## config.mk

```make
export PLATFORM = ihp-sg13g2
export DESIGN_NAME = ysyx_2022040010_shift_ex
export DESIGN_NICKNAME = d
export VERILOG_FILES = /design/src/rtl/ysyx_2022040010_shift_ex.sv
export SDC_FILE = /design/constraint.sdc
export NUM_CORES = 1
export LEC_CHECK = 0
export ABC_AREA = 1
export BUFFER_PORTS_ARGS = -buffer_cell sg13g2_buf_2
export CORE_MARGIN = 35
export CORE_UTILIZATION = 55
export CTS_BUF_LIST = sg13g2_buf_4 sg13g2_buf_8 sg13g2_buf_16
export DETAILED_ROUTE_END_ITERATION = 6
export HOLD_SLACK_MARGIN = 0.1
export PLACE_DENSITY_LB_ADDON = 0.08
export SKIP_LAST_GASP = 1
export SYNTH_ARGS = -nofsm -noshare
export SYNTH_HDL_FRONTEND = slang
export SYNTH_HIERARCHICAL = 1
export SYNTH_SLANG_ARGS = --single-unit
```

## constraint.sdc

```tcl
create_clock -name clk -period 5.9 [get_ports clk]
set_input_delay 0.59 -clock clk [delete_from_list [all_inputs] [get_ports clk]]
set_output_delay 0.59 -clock clk [all_outputs]
set_load 0.01 [all_outputs]
```

## src/rtl/ysyx_2022040010_shift_ex.sv

```systemverilog
// ysyx_2022040010_shift_ex: RV64 shift execute stage.
// Conditions the operands for the 64-bit and W-variant shifts and feeds the
// 64-bit barrel shifter. Results are held in a 2-entry in-order FIFO, so the
// stage has 1-cycle latency and runs at full throughput when out_ready is high.

module ysyx_2022040010_shift (
   input  logic [63:0] shift_src,
   input  logic [63:0] shift_amount,
   input  logic [2:0]  shift_op,
   output logic [63:0] shift_result
);
   logic [5:0] w_sh;
   logic       w_unused_amt;

   assign w_sh         = shift_amount[5:0];
   assign w_unused_amt = ^shift_amount[63:6];

   // One-hot op with priority SLL > SRL > SRA; no op selected gives 0
   always_comb begin
      shift_result = 64'd0;
      if (shift_op[2])      shift_result = shift_src << w_sh;
      else if (shift_op[1]) shift_result = shift_src >> w_sh;
      else if (shift_op[0]) shift_result = $signed(shift_src) >>> w_sh;
   end
endmodule

module ysyx_2022040010_shift_ex #(
   parameter int RD_W = 5
) (
   input  logic            clk,
   input  logic            rst,
   input  logic            in_valid,
   output logic            in_ready,
   input  logic [2:0]      in_op,
   input  logic            in_word,
   input  logic [63:0]     in_src1,
   input  logic [63:0]     in_src2,
   input  logic [RD_W-1:0] in_rd,
   input  logic            flush,
   output logic            out_valid,
   input  logic            out_ready,
   output logic [63:0]     out_result,
   output logic [RD_W-1:0] out_rd
);
   logic        w_srl;
   logic        w_sra;
   logic [63:0] w_amt;
   logic [63:0] w_src;
   logic [63:0] w_shift_out;
   logic [63:0] w_res;
   logic        w_push;
   logic        w_pop;
   logic        w_unused_src2;

   logic [63:0]     r_res [2];
   logic [RD_W-1:0] r_rd  [2];
   logic            r_wptr;
   logic            r_rptr;
   logic [1:0]      r_count;

   // Decoded with the same priority as the shifter so the right source
   // conditioning is picked when several op bits are set.
   assign w_srl = ~in_op[2] & in_op[1];
   assign w_sra = (in_op == 3'b001);

   assign w_amt         = in_word ? {59'b0, in_src2[4:0]} : {58'b0, in_src2[5:0]};
   assign w_unused_src2 = ^in_src2[63:6];

   // Right shifts of a word must bring in zeros / the word's sign bit
   always_comb begin
      w_src = in_src1;
      if (in_word && w_srl)      w_src = {32'b0, in_src1[31:0]};
      else if (in_word && w_sra) w_src = {{32{in_src1[31]}}, in_src1[31:0]};
   end

   ysyx_2022040010_shift u_shift (
      .shift_src    (w_src),
      .shift_amount (w_amt),
      .shift_op     (in_op),
      .shift_result (w_shift_out)
   );

   assign w_res = in_word ? {{32{w_shift_out[31]}}, w_shift_out[31:0]} : w_shift_out;

   // Ready comes from registered count only; a full FIFO refuses even if it pops
   assign in_ready   = (r_count != 2'd2);
   assign out_valid  = (r_count != 2'd0);
   assign out_result = r_res[r_rptr];
   assign out_rd     = r_rd[r_rptr];

   assign w_push = in_valid & in_ready;
   assign w_pop  = out_valid & out_ready;

   // FIFO storage, pointers and occupancy; reset beats flush beats push/pop
   always_ff @(posedge clk) begin
      if (rst) begin
         r_res[0] <= 64'd0;
         r_res[1] <= 64'd0;
         r_rd[0]  <= '0;
         r_rd[1]  <= '0;
         r_wptr   <= 1'b0;
         r_rptr   <= 1'b0;
         r_count  <= 2'd0;
      end else if (flush) begin
         r_wptr  <= 1'b0;
         r_rptr  <= 1'b0;
         r_count <= 2'd0;
      end else begin
         if (w_push) begin
            r_res[r_wptr] <= w_res;
            r_rd[r_wptr]  <= in_rd;
            r_wptr        <= ~r_wptr;
         end
         if (w_pop) r_rptr <= ~r_rptr;
         if (w_push && !w_pop)      r_count <= r_count + 2'd1;
         else if (!w_push && w_pop) r_count <= r_count - 2'd1;
      end
   end
endmodule

```

==> results.cfg, run 1 <==
[outcome]
outcome = complete, but fails checks
failed_checks = max-fanout violations

[timing]
rsz0062_at_grt = false
worst_slew_pin_slew_ns = 0.3801
hold_slack_ns = 0.2901
tns_ns = 0
fin_crit_sh = 0.5548
hold_viol_final = 0
drv_fanout = 1
fmax_mhz = 305.5
fin_skew_ns = 0.01549
slew-limit-headroom = 0.8484
slew_violations = 0
finalCriticalPeriod_ns = 3.273
setup_violations = 0

[finish]
fin_util = 0.6131
fill_cells = 3402
diodes = 0
nets = 3392
syn_to_final_growth_pct = 8.780
instances_no_fill = 3263
drive_above_1_share = 0.1024

[drt]
dr.pass1.iters = 5
drc = 0
routed-via-count = 20590
detail_route.wl_per_cell_um = 28.06
ant_nets = 0
route.final.wire_length_mm = 91.55
vias_per_cell = 6.310
drt_iter0_drc = 1801

[placed_design]
hpwl_mm = 77.67
place.gp.congestion = 0.6227
io_buffers = 154
dpl.cell_count = 3199

[cts]
path_clk_slew_ns = 0.03
root_buffer = buf_8
cts_setup_buffers = 0
cts_buffers = 49
cts.sinks = 143
cts_hold_buf = 0
clk_latency_ns = 0.38
clockBufferDepth = 3
cts_resized = 0
cts_tree = built
htree_levels = 5

[worst_setup_path]
worstPathBufferInverterCount = 10
rr_worst_depth = 10
cp_data_arrival_time_ns = 3.52
crit_path_start_kind = input port
endpoint_kind = register
crit_family = buffers and inverters
cp_max_fo = 8
critPathSlowestCell = buf_1
path_class = input port to register
timing.critical_path.mode_cell = buf_1
crit_chain = buf_2, buf_1, buf_1, buf_1, buf_1, buf_1, buf_1, buf_1, buf_1, nor2_1, a21oi_1, nor2_1, a21oi_2, a21oi_1, nor2_1, a22oi_1, nand2_1, inv_1, o21ai_1, nand2_1, nand2_1
r2r_setup_slack_ns = 4.12
worst-endpoint-required_ns = 6.15
r2r-end = r_res[0][39]
slowest_delay_ns = 0.23
reg2reg_from = r_count[0]

[grt]
grt_pass1_wl_mm = 136.0
grt.overflow.total = 0
antenna_found_initial = 0
first_global_vias = 19770
grt_max_degree = 17
grt.total_usage = 0.1191

[die]
io_pins = 213
nWellTaps = 0
core_sq_um = 56250
die_x_um = 310.1
die_area_sq_um = 96150
die_h_um = 310.1
fp-row-count = 62
start_util = 0.5636

[worst_hold_path]
min_from = r_rptr
min_path_type = register to register
hold_depth = 1
hold_end = r_rptr

[logic_synthesis]
netlist_instances = 2818
synth_area_sq_um = 31700
ys.warnings.count = 4
avgSynthCellArea_sq_um = 11.25

[power]
power_density_nw_per_um2 = 98.00
vdd_drop_max_mv = 3.773
p_leak_nw = 1479

[flow_run]
maxCapViolCount = 0
layout make-up:
type                       count  area, sq um  share of cell area
multi-input combinational   2300        20260              0.5875
sequential                   143         7005              0.2031
timing repair buffer         484         3792              0.1100
clock buffer                  49         1504             0.04362
tie                          143         1038             0.03010
inverter                     129        802.0             0.02326
clock inverter                15        81.65            0.002368
routing by layer:
layer   global-route usage  wire length (um)  up-vias
Metal1                   -                 -    10130
Metal5           0.0001401               116        -
Metal3              0.2023             42930     1075
Metal4             0.01154              7615       24
Metal2              0.2695             40890     9357
state kept, by name (all words and copies together) (netlist names), named ones only:
register and count:
r_wptr 1, r_count 2, r_res 128, r_rptr 1, r_rd 10
cells in the final DEF (no fill, tap or decap), drive strengths merged:
cell    count
nor4        1
tiehi     143
nand3b      8
a21o        5
buf       533
nand4       5
nand2b     51
a22oi      23
nor2b       8
nor3       12
a21oi     207
and3       10
o21ai     252
inv       144
a221oi      2
and2       25
mux2       87
xnor2       1
nand3     487
nor2      148
nand2     968
dfrbpq    143
worst max-delay path by stage:
stage	cells past startpoint	end	from	slack (ns)
finish	21	r_res[0][42]	in_src2[1]	2.63
global route	22	r_res[1][46]	in_src2[0]	2.35
CTS	22	r_res[1][38]	in_src2[0]	2.73
detailed placement	22	r_res[1][38]	in_src2[0]	2.33
global placement	21	r_res[0][38]	in_src2[0]	2.41
floorplan	23	r_res[0][53]	in_word	3.52
power breakdown:
| part | total [mW] | switching (mW) | internal, mW |
|---|---|---|---|
| Sequential | 1.36 | 0.00945 | 1.35 |
| Combinational | 0.814 | 0.564 | 0.250 |
| Clock | 1.21 | 0.392 | 0.812 |
through the flow:
stage,area (sq um),setup WS [ns],total power [mW]
2_1_floorplan,32730,3.520,1.940
3_3_place_gp,32900,2.408,2.147
3_5_place_dp,32900,2.328,2.157
4_1_cts,34480,2.726,3.358
5_1_grt,34480,2.346,3.507
6_report,34480,2.627,3.379
Power figures use the tool's default switching activity.
==> run 2, diff against run 1 <==
==> constraint.sdc (replaced) <==
create_clock -name clk -period 2.99 [get_ports clk]
set_input_delay 0.299 -clock clk [delete_from_list [all_inputs] [get_ports clk]]
set_output_delay 0.299 -clock clk [all_outputs]
set_load 0.01 [all_outputs]
==> run 2 against run 1 <==
  * The flow still finishes with violations (max-fanout violations)
  * Non-clock buffer count increased by 36
  * Global-route usage increased by 0.19 points
  * Combinational power increased by 100%
  * Worst setup slack got worse by 2.2 ns
==> results.cfg, run 2 (synthesized netlist as in run 1, its figures left out) <==
[outcome]
outcome = complete, but fails checks
failed_checks = max-fanout violations

[finish]
final_common_cell = nand2_1
largest-register = r_res
nets = 3428
ff_latch_area_sq_um = 7005
top_regs = r_res: 128 flops, r_rd: 10 flops, r_count: 2 flops
drive_above_1_share = 0.1088
fin_util = 0.6203
diodes = 0
fill_cells = 3348
largest_reg_flops = 128
multi_input_area_sq_um = 20260
final_cell_mix = nand2_1 (885), nand3_1 (487), buf_1 (336)
syn_to_final_growth_pct = 10.06

[grt]
grt.total_usage = 0.1209
antenna_found_initial = 0
grt_max_degree = 17
grt.overflow.total = 0
first_global_vias = 20050
grt_pass1_wl_mm = 138.5

[cts]
cts_resized = 0
cts_buffers = 49
clockBufferDepth = 3
clk_latency_ns = 0.38
path_clk_slew_ns = 0.03
root_buffer = buf_8
cts_tree = built
cts.sinks = 143
htree_levels = 5

[placed_design]
io_buffers = 154
hpwl_mm = 78.67
place.gp.congestion = 0.6346
place_ws_ns = 0.08107

[power]
vdd_drop_max_mv = 5.410
power_density_nw_per_um2 = 191.8
seq_power_share = 0.401
internal_power_mw = 4.776
switching_share = 0.2861
pwr-share-comb = 0.244
total_power_mw = 6.693
p_sw_mw = 1.915
p_leak_nw = 1469
p_clk_frac = 0.355

[worst_setup_path]
cp_data_arrival_time_ns = 2.85
timing.critical_path.mode_cell = nand2_1
path_class = input port to register
crit_path_start_kind = input port
r2r_setup_slack_ns = 1.13
worstPathBufferInverterCount = 6
endpoint_kind = register
slowest_delay_ns = 0.25
worst-endpoint-required_ns = 3.25
crit_chain = buf_2, inv_2, nor2_1, nand4_1, buf_1, buf_2, buf_1, a21oi_1, nand2_2, nand3_1, nand3_1, nand3_1, nand3_1, o21ai_1, nand2_1, nand2_1, nand2_1, nand2_1, nand2_1, buf_2, o21ai_1, nand2_1, nand2_1
crit_family = simple AND/OR/NAND/NOR gates
critPathSlowestCell = nand2_1
cp_max_fo = 8

[drt]
dr.pass1.iters = 5
vias_per_cell = 6.291
drc = 0
drt_iter0_drc = 1728
detail_route.wl_per_cell_um = 28.16
routed-via-count = 20750
ant_nets = 0
route.final.wire_length_mm = 92.89

[timing]
setup_ws_ns = 0.3949
drv_fanout = 1
setup_violations = 0
hold_slack_ns = 0.1723
finalCriticalPeriod_ns = 2.595
fmax_mhz = 385.3
slew_violations = 0
tns_ns = 0
fin_crit_sh = 0.8679
worst_slew_pin_slew_ns = 0.3520
hold_viol_final = 0
fin_skew_ns = 0.01931
slew-limit-headroom = 0.8596
rsz0062_at_grt = false

[worst_hold_path]
min_path_type = input port to register

[die]
core_sq_um = 56250
die_h_um = 310.1
start_util = 0.5636
die_area_sq_um = 96150
io_pins = 213
fp-row-count = 62
nWellTaps = 0
die_x_um = 310.1

[flow_run]
maxCapViolCount = 0
==> run 2: changes by cell type in the layout (fill, tap and decap cells not counted), sizes merged <==
cell         previous run  this run
buf                   533       564
dlygate4sd3             0         5
==> run 2: what timing repair did <==
item / 4_1_cts / 5_1_grt
setup buffers: 0 / 0
hold buffers: 5 / 0
endpoints found under the hold margin: 10 / 0
==> run 2: worst paths after layout <==
| kind | start | end | depth (start not counted) |
|---|---|---|---|
| worst max-delay path | in_word | r_res[0][61] | 23 |
| worst min-delay path | flush | r_count[1] | 4 |
| worst max register to register | r_count[0] | r_res[1][46] | 11 |
| worst min register to register | r_rptr | register | 1 |
==> run 2: per-stage QoR <==
stage | std cells | area, sq um
after floorplan | 2960 | 32730
after global placement | 3230 | 33220
after detailed placement | 3230 | 33220
after CTS | 3299 | 34890
after global routing | 3299 | 34890
final | 3299 | 34890
==> run 2: area by class of cell <==
cell class | count | share of cell area
Inverter | 129 | 0.02298
Tie cell | 143 | 0.02975
Clock inverter | 15 | 0.002340
Sequential cell | 143 | 0.2008
Clock buffer | 49 | 0.04311
Multi-Input combinational cell | 2300 | 0.5807
Timing Repair Buffer | 520 | 0.1203
==> run 2: metal layers <==
metal | vias up | track usage | wire length [um]
Metal5 | - | 0.0002802 | 236
Metal1 | 10220 | - | -
Metal2 | 9468 | 0.2731 | 41540
Metal4 | 28 | 0.01041 | 7557
Metal3 | 1041 | 0.2068 | 43560
==> run 2: power by group through the flow <==
stage	Sequential, mW	Clock, mW	Combinational (mW)
2_1_floorplan	2.70	0	1.13
3_3_place_gp	2.70	0	1.55
3_5_place_dp	2.71	0	1.57
4_1_cts	2.68	2.40	1.58
5_1_grt	2.69	2.49	1.77
6_report	2.68	2.38	1.63
==> run 2: worst min-delay path, delay by kind of cell <==
family	cells	cell delay [ns]
compound gates	1	0.06
simple gates	2	0.09
buf+inv	1	0.06
==> run 3, diff against run 2 <==
--- a/config.mk
+++ b/config.mk
@@ -12,7 +12,8 @@
 export CTS_BUF_LIST = sg13g2_buf_4 sg13g2_buf_8 sg13g2_buf_16
 export DETAILED_ROUTE_END_ITERATION = 6
 export HOLD_SLACK_MARGIN = 0.1
-export PLACE_DENSITY_LB_ADDON = 0.08
+export PLACE_DENSITY = 0.78
+export RECOVER_POWER = 100
 export SKIP_LAST_GASP = 1
 export SYNTH_ARGS = -nofsm -noshare
 export SYNTH_HDL_FRONTEND = slang
==> run 3 against run 2 <==
  * The flow still finishes with violations (max-fanout violations)
  * First-iteration DRC count rose by 17%
  * Die area did not move
  * Core utilization fell by 0.45 points
  * Worst hold slack got worse by 0.025 ns
  * Cell count barely moved
  * Critical endpoint is now r_res[1][40]
  * Highest routed layer unchanged
==> results.cfg, run 3 (synthesized netlist as in run 1, its figures left out) <==
[placed_design]
place_ws_ns = 0.1001
hpwl_mm = 76.94
dpl.cell_count = 3227
io_buffers = 154
place.gp.congestion = 0.6424

[worst_hold_path]
min_path_type = input port to register

[finish]
drive_above_1_share = 0.07795
diodes = 0
top_regs = r_res: 128 flops, r_rd: 10 flops, r_count: 2 flops
final_cell_mix = nand2_1 (898), nand3_1 (487), buf_1 (414)
syn_to_final_growth_pct = 9.266
largest-register = r_res
final_common_cell = nand2_1
nets = 3426
largest_reg_flops = 128
fill_cells = 3304
instances_no_fill = 3297

[power]
p_leak_nw = 1489
vdd_drop_max_mv = 5.604
power_density_nw_per_um2 = 190.9

[timing]
rsz0062_at_grt = false
fin_skew_ns = 0.008007
slew_violations = 0
fmax_mhz = 373.1
hold_viol_final = 0
drv_fanout = 1
setup_violations = 0
hold_slack_ns = 0.1477
worst_slew_pin_slew_ns = 0.4631
setup_ws_ns = 0.3097
finalCriticalPeriod_ns = 2.680
fin_crit_sh = 0.8964
slew-limit-headroom = 0.8153
tns_ns = 0

[drt]
vias_per_cell = 6.481
drc = 0
routed-via-count = 21370
detail_route.wl_per_cell_um = 27.62
drt_iter0_drc = 2030
ant_nets = 0
dr.pass1.iters = 5
route.final.wire_length_mm = 91.07

[cts]
cts_buffers = 49
cts_tree = built
htree_levels = 5
cts.sinks = 143
path_clk_slew_ns = 0.02
root_buffer = buf_8
clk_latency_ns = 0.37
cts_setup_buffers = 0
clockBufferDepth = 3

[worst_setup_path]
endpoint_kind = register
path_class = input port to register
crit_path_start_kind = input port
cp_data_arrival_time_ns = 2.92
slowest_delay_ns = 0.31
critPathSlowestCell = nor3_2
crit_family = simple AND/OR/NAND/NOR gates
cp_max_fo = 8
worstPathBufferInverterCount = 6
crit_chain = buf_1, inv_1, nor3_2, buf_1, buf_1, buf_1, a21oi_1, nand2_1, nand3_1, nand3_1, nand3_1, nand3_1, o21ai_1, nand2_1, nand2_1, nand2_1, nand2_1, nand2_1, buf_1, o21ai_1, nand2_1, nand2_1
timing.critical_path.mode_cell = nand2_1
worst-endpoint-required_ns = 3.23

[grt]
grt_max_degree = 17
antenna_found_initial = 0
grt.total_usage = 0.1184
grt_pass1_wl_mm = 137.4
first_global_vias = 20170
grt.overflow.total = 0

[die]
fp-row-count = 62
nWellTaps = 0
core_sq_um = 56250
die_x_um = 310.1
start_util = 0.5636
die_h_um = 310.1
io_pins = 213
die_area_sq_um = 96150

[outcome]
outcome = complete, but fails checks
failed_checks = max-fanout violations

[flow_run]
maxCapViolCount = 0
run 3: stage by stage:
stage / area (sq um) / util / total power [mW]
6_report: 34640 / 0.6158 / 6.613
3_5_place_dp: 33210 / 0.5905 / 4.252
2_1_floorplan: 32730 / - / 3.828
4_1_cts: 34880 / 0.6201 / 6.578
5_1_grt: 34640 / 0.6158 / 6.849
3_3_place_gp: 33200 / 0.5903 / 4.221
run 3: area by class of cell:
class	instances	area (sq um)	share of cell area
clock buffers	49	1504	0.04342
clock inverters	15	81.65	0.002357
inverters	129	787.5	0.02273
multi-input cells	2300	20180	0.5825
flip-flops and latches	143	7005	0.2022
tie cells	143	1038	0.02996
repair buffers	518	4044	0.1168
run 3: report_power, final:
group,total [mW],switching [mW],internal (mW)
registers,2.69,0.0192,2.67
clock network,2.33,0.727,1.60
logic,1.60,1.10,0.496
total,6.61,1.85,4.76
run 3: path summary, 6_finish.rpt:
check / startpoint / endpoint / slack (ns) / cells after the start
setup / recovery: in_op[1] / r_res[1][40] / 0.31 / 22
hold / removal: flush / r_count[1] / 0.15 / 4
setup reg to reg: r_count[0] / r_res[0][38] / 1.07 / 9
hold reg to reg: r_rptr / r_rptr / 0.29 / 1
run 3: per-layer routing:
metal   GRT usage  wire (um)  part of all wire
Metal2     0.2775      40310              0.44
Metal5  0.0006655        470            0.0052
Metal3     0.1919      40880              0.45
Metal4    0.01296       9411              0.10
run 3: worst min-delay path, stage by stage:
cell and delay, ns:
buf_2 0.06, nor2_2 0.06, o21ai_1 0.04, nor2_1 0.03
run 3: timing repair:
action / in CTS / in global routing
hold buffers: 5 / 0
endpoints found under the hold margin: 9 / 0
resized for setup: 0 / 0
